### src/rtl/duck_pkg.sv
// Shared types and helpers for the light-gun shot controller.
package duck_pkg;

  // Shot sequencing states.
  typedef enum logic [2:0] {
    IDLE,
    ARM,
    BLACK,
    WHITE,
    RESULT,
    COOLDOWN
  } shot_state_t;

  // Frame override requested from pattern_gen.
  typedef logic [1:0] flash_mode_t;

  localparam flash_mode_t FLASH_NORMAL = 2'd0;
  localparam flash_mode_t FLASH_BLACK  = 2'd1;
  localparam flash_mode_t FLASH_TARGET = 2'd2;

  // Width of a gun index; never narrower than one bit.
  function automatic int unsigned SHOOTER_W(input int unsigned n);
    return (n > 1) ? $clog2(n) : 1;
  endfunction

endpackage

### src/rtl/gun_input_cond.sv
// One gun channel: 2-flop synchronisers on trigger and detect, trigger
// debounce, and a rising-edge pulse on the debounced trigger level.
module gun_input_cond #(
  parameter int unsigned DEBOUNCE_CYC = 16
) (
  input  logic clk,
  input  logic reset,
  input  logic trigger,
  input  logic detect,
  output logic trig_rise,
  output logic detect_sync
);

  localparam int unsigned CntW = $clog2(DEBOUNCE_CYC + 1);

  logic [1:0]      trig_sync_q;
  logic [1:0]      det_sync_q;
  logic            trig_deb_q, trig_deb_d;
  logic [CntW-1:0] cnt_q, cnt_d;
  logic            rise_q, rise_d;

  // Count consecutive synchronised samples that disagree with the debounced
  // level; flip the level once DEBOUNCE_CYC of them have been seen in a row.
  always_comb begin
    cnt_d      = cnt_q;
    trig_deb_d = trig_deb_q;
    rise_d     = 1'b0;
    if (trig_sync_q[1] == trig_deb_q) begin
      cnt_d = '0;
    end else if (cnt_q == CntW'(DEBOUNCE_CYC - 1)) begin
      cnt_d      = '0;
      trig_deb_d = trig_sync_q[1];
      rise_d     = trig_sync_q[1];
    end else begin
      cnt_d = cnt_q + CntW'(1);
    end
  end

  // Synchroniser, debounce and edge registers.
  always_ff @(posedge clk or negedge reset) begin
    if (!reset) begin
      trig_sync_q <= '0;
      det_sync_q  <= '0;
      trig_deb_q  <= 1'b0;
      cnt_q       <= '0;
      rise_q      <= 1'b0;
    end else begin
      trig_sync_q <= {trig_sync_q[0], trigger};
      det_sync_q  <= {det_sync_q[0], detect};
      trig_deb_q  <= trig_deb_d;
      cnt_q       <= cnt_d;
      rise_q      <= rise_d;
    end
  end

  assign trig_rise   = rise_q;
  assign detect_sync = det_sync_q[1];

endmodule

### src/rtl/duck_shot_ctrl.sv
// Multi-player light-gun shot controller: conditions the gun pins, grants
// shots round-robin, sequences the flash frames and keeps per-player scores.
// Optional macro DUCK_AMBIENT_CHECK_EN adds a black frame before the target
// frame; light seen there marks the shot as a cheat and forces a miss.
module duck_shot_ctrl
  import duck_pkg::*;
#(
  parameter int unsigned NUM_GUNS        = 2,
  parameter int unsigned SCORE_W         = 4,
  parameter int unsigned DEBOUNCE_CYC    = 16,
  parameter int unsigned FLASH_FRAMES    = 1,
  parameter int unsigned COOLDOWN_FRAMES = 2
) (
  input  logic                             clk,
  input  logic                             reset,
  input  logic                             frame_start,
  input  logic                             valid,
  input  logic [NUM_GUNS-1:0]              trigger,
  input  logic [NUM_GUNS-1:0]              detect,
  output logic [1:0]                       flash_mode,
  output logic [SHOOTER_W(NUM_GUNS)-1:0]   shooter,
  output logic                             busy,
  output logic                             hit,
  output logic                             miss,
  output logic [NUM_GUNS*SCORE_W-1:0]      score
);

  localparam int unsigned SW      = SHOOTER_W(NUM_GUNS);
  localparam int unsigned FRM_MAX = (FLASH_FRAMES > COOLDOWN_FRAMES) ? FLASH_FRAMES
                                                                     : COOLDOWN_FRAMES;
  localparam int unsigned FW      = (FRM_MAX > 1) ? $clog2(FRM_MAX) : 1;
  localparam logic [SCORE_W-1:0] SCORE_MAX = '1;

  logic [NUM_GUNS-1:0] trig_rise;
  logic [NUM_GUNS-1:0] det_sync;

  for (genvar g = 0; g < NUM_GUNS; g++) begin : g_gun
    gun_input_cond #(
      .DEBOUNCE_CYC(DEBOUNCE_CYC)
    ) u_cond (
      .clk        (clk),
      .reset      (reset),
      .trigger    (trigger[g]),
      .detect     (detect[g]),
      .trig_rise  (trig_rise[g]),
      .detect_sync(det_sync[g])
    );
  end

  shot_state_t               state_q, state_d;
  logic [NUM_GUNS-1:0]       pending_q, pending_d;
  logic [SW-1:0]             rr_q, rr_d;
  logic [SW-1:0]             shooter_q, shooter_d;
  logic [FW-1:0]             frm_q, frm_d;
  logic                      hit_seen_q, hit_seen_d;
  logic [NUM_GUNS*SCORE_W-1:0] score_q, score_d;

`ifdef DUCK_AMBIENT_CHECK_EN
  logic cheat_q, cheat_d;

  // Ambient-light flag raised during the black frame.
  always_ff @(posedge clk or negedge reset) begin
    if (!reset) begin
      cheat_q <= 1'b0;
    end else begin
      cheat_q <= cheat_d;
    end
  end
`else
  logic cheat_q;
  assign cheat_q = 1'b0;
`endif

  // Round-robin pick: lowest pending index at or above rr_q, else lowest overall.
  logic [SW-1:0] winner, win_hi, win_any;
  logic          found_hi;
  always_comb begin
    win_hi   = '0;
    win_any  = '0;
    found_hi = 1'b0;
    for (int i = int'(NUM_GUNS) - 1; i >= 0; i--) begin
      if (pending_q[i]) begin
        win_any = SW'(i);
        if (i >= int'(rr_q)) begin
          win_hi   = SW'(i);
          found_hi = 1'b1;
        end
      end
    end
    winner = found_hi ? win_hi : win_any;
  end

  logic det_cur;
  logic verdict_hit;
  assign det_cur = det_sync[shooter_q] & valid;

  // Next-state, flash selection and verdict decode.
  always_comb begin
    state_d     = state_q;
    pending_d   = pending_q;
    rr_d        = rr_q;
    shooter_d   = shooter_q;
    frm_d       = frm_q;
    hit_seen_d  = hit_seen_q;
    score_d     = score_q;
    flash_mode  = FLASH_NORMAL;
    verdict_hit = 1'b0;
    hit         = 1'b0;
    miss        = 1'b0;
`ifdef DUCK_AMBIENT_CHECK_EN
    cheat_d     = cheat_q;
`endif
    unique case (state_q)
      IDLE: begin
        pending_d = pending_q | trig_rise;
        if (|pending_q) begin
          // Edges arriving in the grant cycle are dropped with the rest.
          shooter_d = winner;
          rr_d      = (winner == SW'(NUM_GUNS - 1)) ? '0 : winner + SW'(1);
          pending_d = '0;
          state_d   = ARM;
        end
      end
      ARM: begin
        if (frame_start) begin
          frm_d = '0;
`ifdef DUCK_AMBIENT_CHECK_EN
          state_d = BLACK;
`else
          state_d = WHITE;
`endif
        end
      end
      BLACK: begin
        flash_mode = FLASH_BLACK;
`ifdef DUCK_AMBIENT_CHECK_EN
        if (det_cur) cheat_d = 1'b1;
`endif
        if (frame_start) state_d = WHITE;
      end
      WHITE: begin
        flash_mode = FLASH_TARGET;
        if (det_cur) hit_seen_d = 1'b1;
        if (frame_start) begin
          if (frm_q == FW'(FLASH_FRAMES - 1)) begin
            frm_d   = '0;
            state_d = RESULT;
          end else begin
            frm_d = frm_q + FW'(1);
          end
        end
      end
      RESULT: begin
        verdict_hit = hit_seen_q & ~cheat_q;
        hit         = verdict_hit;
        miss        = ~verdict_hit;
        if (verdict_hit) begin
          for (int p = 0; p < int'(NUM_GUNS); p++) begin
            if (shooter_q == SW'(p) && score_q[p*SCORE_W +: SCORE_W] != SCORE_MAX) begin
              score_d[p*SCORE_W +: SCORE_W] = score_q[p*SCORE_W +: SCORE_W] + SCORE_W'(1);
            end
          end
        end
        hit_seen_d = 1'b0;
`ifdef DUCK_AMBIENT_CHECK_EN
        cheat_d    = 1'b0;
`endif
        frm_d      = '0;
        state_d    = COOLDOWN;
      end
      COOLDOWN: begin
        if (COOLDOWN_FRAMES == 0) begin
          state_d = IDLE;
        end else if (frame_start) begin
          if (frm_q == FW'(COOLDOWN_FRAMES - 1)) begin
            frm_d   = '0;
            state_d = IDLE;
          end else begin
            frm_d = frm_q + FW'(1);
          end
        end
      end
      default: state_d = IDLE;
    endcase
  end

  // Controller state registers.
  always_ff @(posedge clk or negedge reset) begin
    if (!reset) begin
      state_q    <= IDLE;
      pending_q  <= '0;
      rr_q       <= '0;
      shooter_q  <= '0;
      frm_q      <= '0;
      hit_seen_q <= 1'b0;
      score_q    <= '0;
    end else begin
      state_q    <= state_d;
      pending_q  <= pending_d;
      rr_q       <= rr_d;
      shooter_q  <= shooter_d;
      frm_q      <= frm_d;
      hit_seen_q <= hit_seen_d;
      score_q    <= score_d;
    end
  end

  assign busy    = (state_q != IDLE);
  assign shooter = shooter_q;
  assign score   = score_q;

endmodule

### config.mk
export PLATFORM = asap7
export DESIGN_NAME = duck_shot_ctrl
export DESIGN_NICKNAME = d
export VERILOG_FILES = /design/src/rtl/duck_pkg.sv /design/src/rtl/gun_input_cond.sv /design/src/rtl/duck_shot_ctrl.sv
export SDC_FILE = /design/constraint.sdc
export NUM_CORES = 1
export LEC_CHECK = 0
export BUFFER_PORTS_ARGS = -buffer_cell BUFx2_ASAP7_75t_R
export CAP_MARGIN = 20
export CORE_MARGIN = 0.5
export CORE_UTILIZATION = 40
export CORNER = TC
export CTS_BUF_LIST = BUFx8_ASAP7_75t_R BUFx16f_ASAP7_75t_R
export DETAILED_ROUTE_END_ITERATION = 7
export SYNTH_ARGS = -nofsm -noshare
export SYNTH_HDL_FRONTEND = slang
export SYNTH_SLANG_ARGS = --single-unit
### constraint.sdc
# times in ps, capacitances in fF
create_clock -name clk -period 347 [get_ports clk]
set_input_delay 17.35 -clock clk [delete_from_list [all_inputs] [get_ports clk]]
set_output_delay 17.35 -clock clk [all_outputs]
set_load 1 [all_outputs]
==> results of run 1 <==
## power groups by stage
stage | Combinational [uW] | Sequential (uW) | Clock, uW
after floorplan | 73.7 | 125 | 0
final | 80.8 | 133 | 93.1
after global routing | 85.3 | 134 | 100
after CTS | 81.1 | 133 | 95.5
after global placement | 79.2 | 135 | 0
after detailed placement | 79.2 | 135 | 0
## worst max-delay path: cells and delay by family, from the launching register on
kind | cells | cell delay [ps]
AND/OR/NAND/NOR | 1 | 43
buffers and inverters | 2 | 60
flip-flops | 1 | 94
## synth_stat cells
cell type     n
DFFASRHQNx1  39
INVx1        25
AND3x1       12
OR3x1        11
OA21x2        9
OAI21x1       9
NAND2x1       8
NOR2x1        7
AND2x2        6
OR2x2         6
AO21x1        5
OA211x2       4
XOR2x2        4
AND4x1        3
INVx2         2
OR4x1         2
OR5x1         2
AND4x2        1
AND5x1        1
AO32x1        1
AOI21x1       1
BUFx2         1
BUFx6f        1
NAND2x2       1
TIEHIx1       1
## cell type report
cell class                      count  area (sq um)  area share
Sequential cell                    39          14.8       0.464
Multi-Input combinational cell     93          9.24       0.290
Timing Repair Buffer               30          2.19      0.0687
Tie cell                           39          1.71      0.0536
Tap cell                           58          1.69      0.0531
Inverter                           27          1.21      0.0380
Clock buffer                        5         0.875      0.0275
Clock inverter                      3         0.146     0.00458
## worst paths after layout
| path | startpoint | to | slack [ps] | cells after the start |
|---|---|---|---|---|
| setup / recovery | state_q[2] | hit | 83 | 3 |
| hold / removal | reset | score[7] | -1 | 1 |
| setup reg to reg | state_q[1] | score[3] | 102 | 4 |
| hold reg to reg | g_gun[1].u_cond.det_sync_q[0] | g_gun[1].u_cond.det_sync_q[1] | 45 | 1 |
| max in group asynchronous | reset | g_gun[0].u_cond.cnt_q[3] | 312 | 1 |
| min in group clk | trigger[0] | g_gun[0].u_cond.trig_sync_q[0] | 4 | 3 |
## cells by family (layout without fill, tap and decap cells)
| group | Yosys count | count (layout) | synth area share |
|---|---|---|---|
| xor+xnor | 4 | 4 | 0.0252 |
| flops | 39 | 39 | 0.580 |
| buf+inv | 29 | 65 | 0.0560 |
| simple gates | 60 | 60 | 0.216 |
| other cells | 1 | 39 | 0.00172 |
| compound gates | 29 | 29 | 0.122 |
## registers in the layout, indices dropped and copies added (netlist names), 2 cells and up
name / count
score: 8
g_gun.u_cond.det_sync_q: 4
g_gun.u_cond.trig_sync_q: 4
pending_q: 2
g_gun.u_cond.trig_deb_q: 2
state_q: 3
g_gun.u_cond.cnt_q: 10
g_gun.u_cond.trig_rise: 2
## routing by layer
metal	vias to the layer above	GRT usage
M1	641	-
M2	899	0.143
M3	72	0.120
M4	15	0.0247
M5	0	0.0181
M6	0	0
M7	-	0
## metrics by stage
step / instance area, sq um / hold WS [ps] / util
floorplan: 27.2 / -3.81 / -
global placement: 30.2 / 22.7 / 0.485
detailed placement: 30.2 / 22.8 / 0.485
CTS: 31.8 / 1.25 / 0.512
global route: 31.8 / 2.80 / 0.512
finish: 31.8 / -1.11 / 0.512
==> summary.txt, run 1 <==
Run status
  • Status: complete, but fails checks
  • Failing checks: negative hold slack

Placed design
  • IO buf count: 21
  • Routability cong.: 0.524
  • DP HPWL: 260 microns
  • DP Worst Slack: 98.8 ps
  • Placed cell count: 277

Detailed routing
  • Drt initial violations: 39
  • Pre-antenna DRT Iters: 3
  • Max layer used: M5
  • M4 WL post-DR: 30 microns
  • Drt wl/cell: 1.22 microns
  • M2 WL: 143 microns
  • Residual DRC: 0
  • Via count: 1,627
  • Routed Antenna Nets: 0
  • Routed Wire Length: 360 microns
  • M3 WL: 177 microns
  • Via density: 5.53

Yosys
  • Top-area cell type share of the netlist area: 0.580
  • Synth warn: 1
  • Post-synthesis register bit count: 39
  • Top cells by area, synth: DFFASRHQNx1 58%, INVx1 4.3%, AND3x1 4.1%
  • Register area share after synthesis: 0.580
  • Netlist cell types: 25
  • Leading area contributor after synthesis: DFFASRHQNx1
  • Cells after synthesis: 162
  • Mapped Area: 25.5 sq um
  • Average size of a mapped cell: 0.157 sq um

STA
  • Final hold violations: 2
  • Period utilisation layout: 0.760
  • Worst slew pin tran: 171 ps
  • RSZ-0062 raised after global routing: no
  • Tmin final: 264 ps
  • Worst rel slew slack: 0.466
  • Fmax: 3.79 GHz
  • Worst Hold Slack: -1.11 ps
  • Worst Clk Skew: 2.33 ps
  • Fin Setup TNS: 0 ps
  • Final WS setup: 83.4 ps
  • Pins Over Slew Limit: 0
  • Final setup violation count: 0

Clock tree
  • CTS tree: done
  • TritonCTS Buffers: 5
  • Post-cts resize count: 0
  • Root buffer cell: BUFx8
  • H-tree levels: 2
  • Skew-Pair Late Insertion Delay: 47 ps
  • Hold_buf cts: 9
  • Sink Count: 39
  • Clock slew at reported path FFs: 15 ps
  • Maximum buffer depth of the clock tree: 2
  • Postcts setup bufs: 0

Setup path
  • CP cell instances: INVx1 -> AND4x1 -> BUFx2
  • Critical Path Max Stage Delay: 94 ps
  • Peak fanout along the critical path: 13
  • Critical Path AT: 246 ps
  • Critical Path End Type: output port
  • Startpoint Class: register
  • CP max stage cell: DFFASRHQNx1
  • WS Path Type: register to output port
  • Worst EP required: 330 ps

Die
  • Core Area: 62.2 sq um
  • Die H: 8.98 microns
  • Die area: 80.7 sq um
  • I/O Pins: 22
  • Site Rows: 29
  • Die width: 8.98 microns
  • Starting density of the core: 0.410

Global route
  • Total congestion overflow: 0
  • Vias in the first global route: 1,500
  • First-pass GRT wire length: 622 microns
  • GRT Resource Usage Total: 0.0623
  • Largest net degree at the start of global routing: 40

Power and ir drop
  • Pwr dens: 9640 mW/mm^2
  • Clock share of power: 0.303
  • Logic pwr share: 0.263
  • Sequential share of power: 0.433
  • P_int: 202 uW
  • Total power: 307 uW
  • Leakage: 0.0208 uW
  • Net Sw Power: 105 uW
  • VDD IR-drop max: 0.00229 V
  • Switching share of power: 0.343

Min path
  • Min-Delay Path Class: input pin to async pin

Cells and area
  • Fin cells: 294
  • Most frequent cells in the layout: 39 x DFFASRHQNx1, 39 x TIEHIx1, 30 x BUFx2
  • Net count, final: 243
  • Area Overhead vs Synth: 24.9%
  • N_diodes: 0
  • Filler cells: 352
  • Share of cells above drive strength 1: 0.292

Run
  • Max-cap violations: 0
(Power assumes the default switching activity.)
==> inputs of run 2 (changes only) <==
Clock period 347 ps to 245 ps, I/O delays scaled along.
==> summary.txt, run 2 (synthesized netlist as in run 1, its figures left out) <==
Run status
  • Status: complete, no violations

Detailed routing
  • Via count: 1,695
  • Drt initial violations: 46
  • Drt wl/cell: 1.27 microns
  • Routed Antenna Nets: 0
  • Pre-antenna DRT Iters: 2
  • Via density: 5.54
  • Residual DRC: 0
  • Routed Wire Length: 389 microns

Setup path
  • Worst EP required: 233 ps
  • Critical Path AT: 226 ps
  • Peak fanout along the critical path: 6
  • Critical Path End Type: output port
  • WS Path Type: register to output port
  • Startpoint Class: register

Global route
  • Total congestion overflow: 0
  • Largest net degree at the start of global routing: 40
  • GRT Resource Usage Total: 0.0660
  • Vias in the first global route: 1,554
  • First-pass GRT wire length: 661 microns

STA
  • Worst slew pin tran: 173 ps
  • Final hold violations: 0
  • Pins Over Slew Limit: 0
  • Fmax: 4.19 GHz
  • Fin Setup TNS: 0 ps
  • Worst Hold Slack: 4.00 ps
  • Worst rel slew slack: 0.458
  • Tmin final: 239 ps
  • Final setup violation count: 0
  • Period utilisation layout: 0.974
  • Worst Clk Skew: 2.59 ps
  • RSZ-0062 raised after global routing: no

Clock tree
  • TritonCTS Buffers: 5
  • H-tree levels: 2
  • CTS tree: done
  • Skew-Pair Late Insertion Delay: 48 ps
  • Maximum buffer depth of the clock tree: 2
  • Sink Count: 39
  • Clock slew at reported path FFs: 16 ps
  • Root buffer cell: BUFx8

Die
  • Core Area: 62.2 sq um
  • Die width: 8.98 microns
  • Die H: 8.98 microns
  • Site Rows: 29
  • Die area: 80.7 sq um
  • Starting density of the core: 0.410
  • I/O Pins: 22

Power and ir drop
  • Leakage: 0.0224 uW
  • Pwr dens: 14,100 mW/mm^2
  • Total power: 466 uW
  • VDD IR-drop max: 0.00381 V

Cells and area
  • N_diodes: 0
  • Share of cells above drive strength 1: 0.335
  • Reg with most FFs: g_gun.u_cond.cnt_q
  • Number of flip-flops in the largest register: 10
  • Net count, final: 255
  • Filler cells: 330
  • Final core utilization: 0.531
  • Most frequent cells in the layout: 39 x DFFASRHQNx1, 39 x TIEHIx1, 35 x BUFx2
  • Area Overhead vs Synth: 29.4%

Placed design
  • IO buf count: 21
  • Routability cong.: 0.523
  • DP HPWL: 268 microns

Min path
  • Min-Delay Path Class: input pin to register

Run
  • Max-cap violations: 0
==> run 2: cell count changes in the layout (fill, tap and decap cells not counted) <==
| cell | delta |
|---|---|
| BUFx6f | +2 |
| BUFx3 | +5 |
| INVx1 | -2 |
| BUFx2 | +5 |
| INVx3 | +2 |
==> run 2: what timing repair did <==
action                     4_1_cts  5_1_grt
setup endpoints to repair        1        2
gates resized for setup          0        1
hold endpoints to repair        31        0
hold buffers                    14        0
setup buffers                    1        1
pin swaps                        0        0
==> run 2: critical path, cell delays in order (launching register included) <==
cell	delay [ps]
DFFASRHQNx1	85
NAND2x2	20
BUFx3	23
OR2x2	21
NOR2x1	9
BUFx2	21
==> run 2: worst paths after layout <==
| path | start | to | slack [ps] | depth (start not counted) |
|---|---|---|---|---|
| hold / removal | valid | hit_seen_q | 4 | 3 |
| setup / recovery | state_q[0] | miss | 6 | 5 |
| max in group asynchronous | reset | g_gun[0].u_cond.trig_sync_q[1] | 199 | 2 |
| min in group asynchronous | reset | score[6] | 8 | 2 |
| hold reg to reg | g_gun[0].u_cond.det_sync_q[0] | g_gun[0].u_cond.det_sync_q[1] | 45 | 1 |
| setup reg to reg | state_q[0] | score[6] | 16 | 5 |
==> run 2: final cells by class <==
class | instances | area, sq um | share of cell area
Clock inverter | 3 | 0.190 | 0.00574
Clock buffer | 5 | 0.875 | 0.0265
Tap cell | 58 | 1.69 | 0.0513
Timing Repair Buffer | 42 | 3.28 | 0.0994
Sequential cell | 39 | 14.8 | 0.448
Inverter | 27 | 1.22 | 0.0371
Multi-Input combinational cell | 93 | 9.24 | 0.280
Tie cell | 39 | 1.71 | 0.0517
==> run 2: per-layer routing <==
metal / wire, microns / GRT usage / vias to the layer above / part of all wire
M5: 9 / 0.0203 / 0 / 0.023
M7: 0 / 0 / - / 0
M1: - / - / 665 / -
M3: 207 / 0.135 / 60 / 0.53
M4: 25 / 0.0215 / 17 / 0.064
M6: 0 / 0 / 0 / 0
M2: 147 / 0.146 / 953 / 0.38
==> run 2: report_power, final <==
part / switching [uW] / internal (uW)
registers: 22.8 / 155
clock network: 65.3 / 73.5
logic: 71.8 / 77.6
total: 160 / 306
==> run 2: stage by stage <==
step | setup slack [ps] | instance area [sq um] | instances
after CTS | 3.95 | 32.8 | 305
after global placement | 18.3 | 30.6 | 282
after floorplan | 20.4 | 27.2 | 200
after detailed placement | 16.9 | 30.6 | 282
after global routing | 0.451 | 33.0 | 306
final | 6.37 | 33.0 | 306
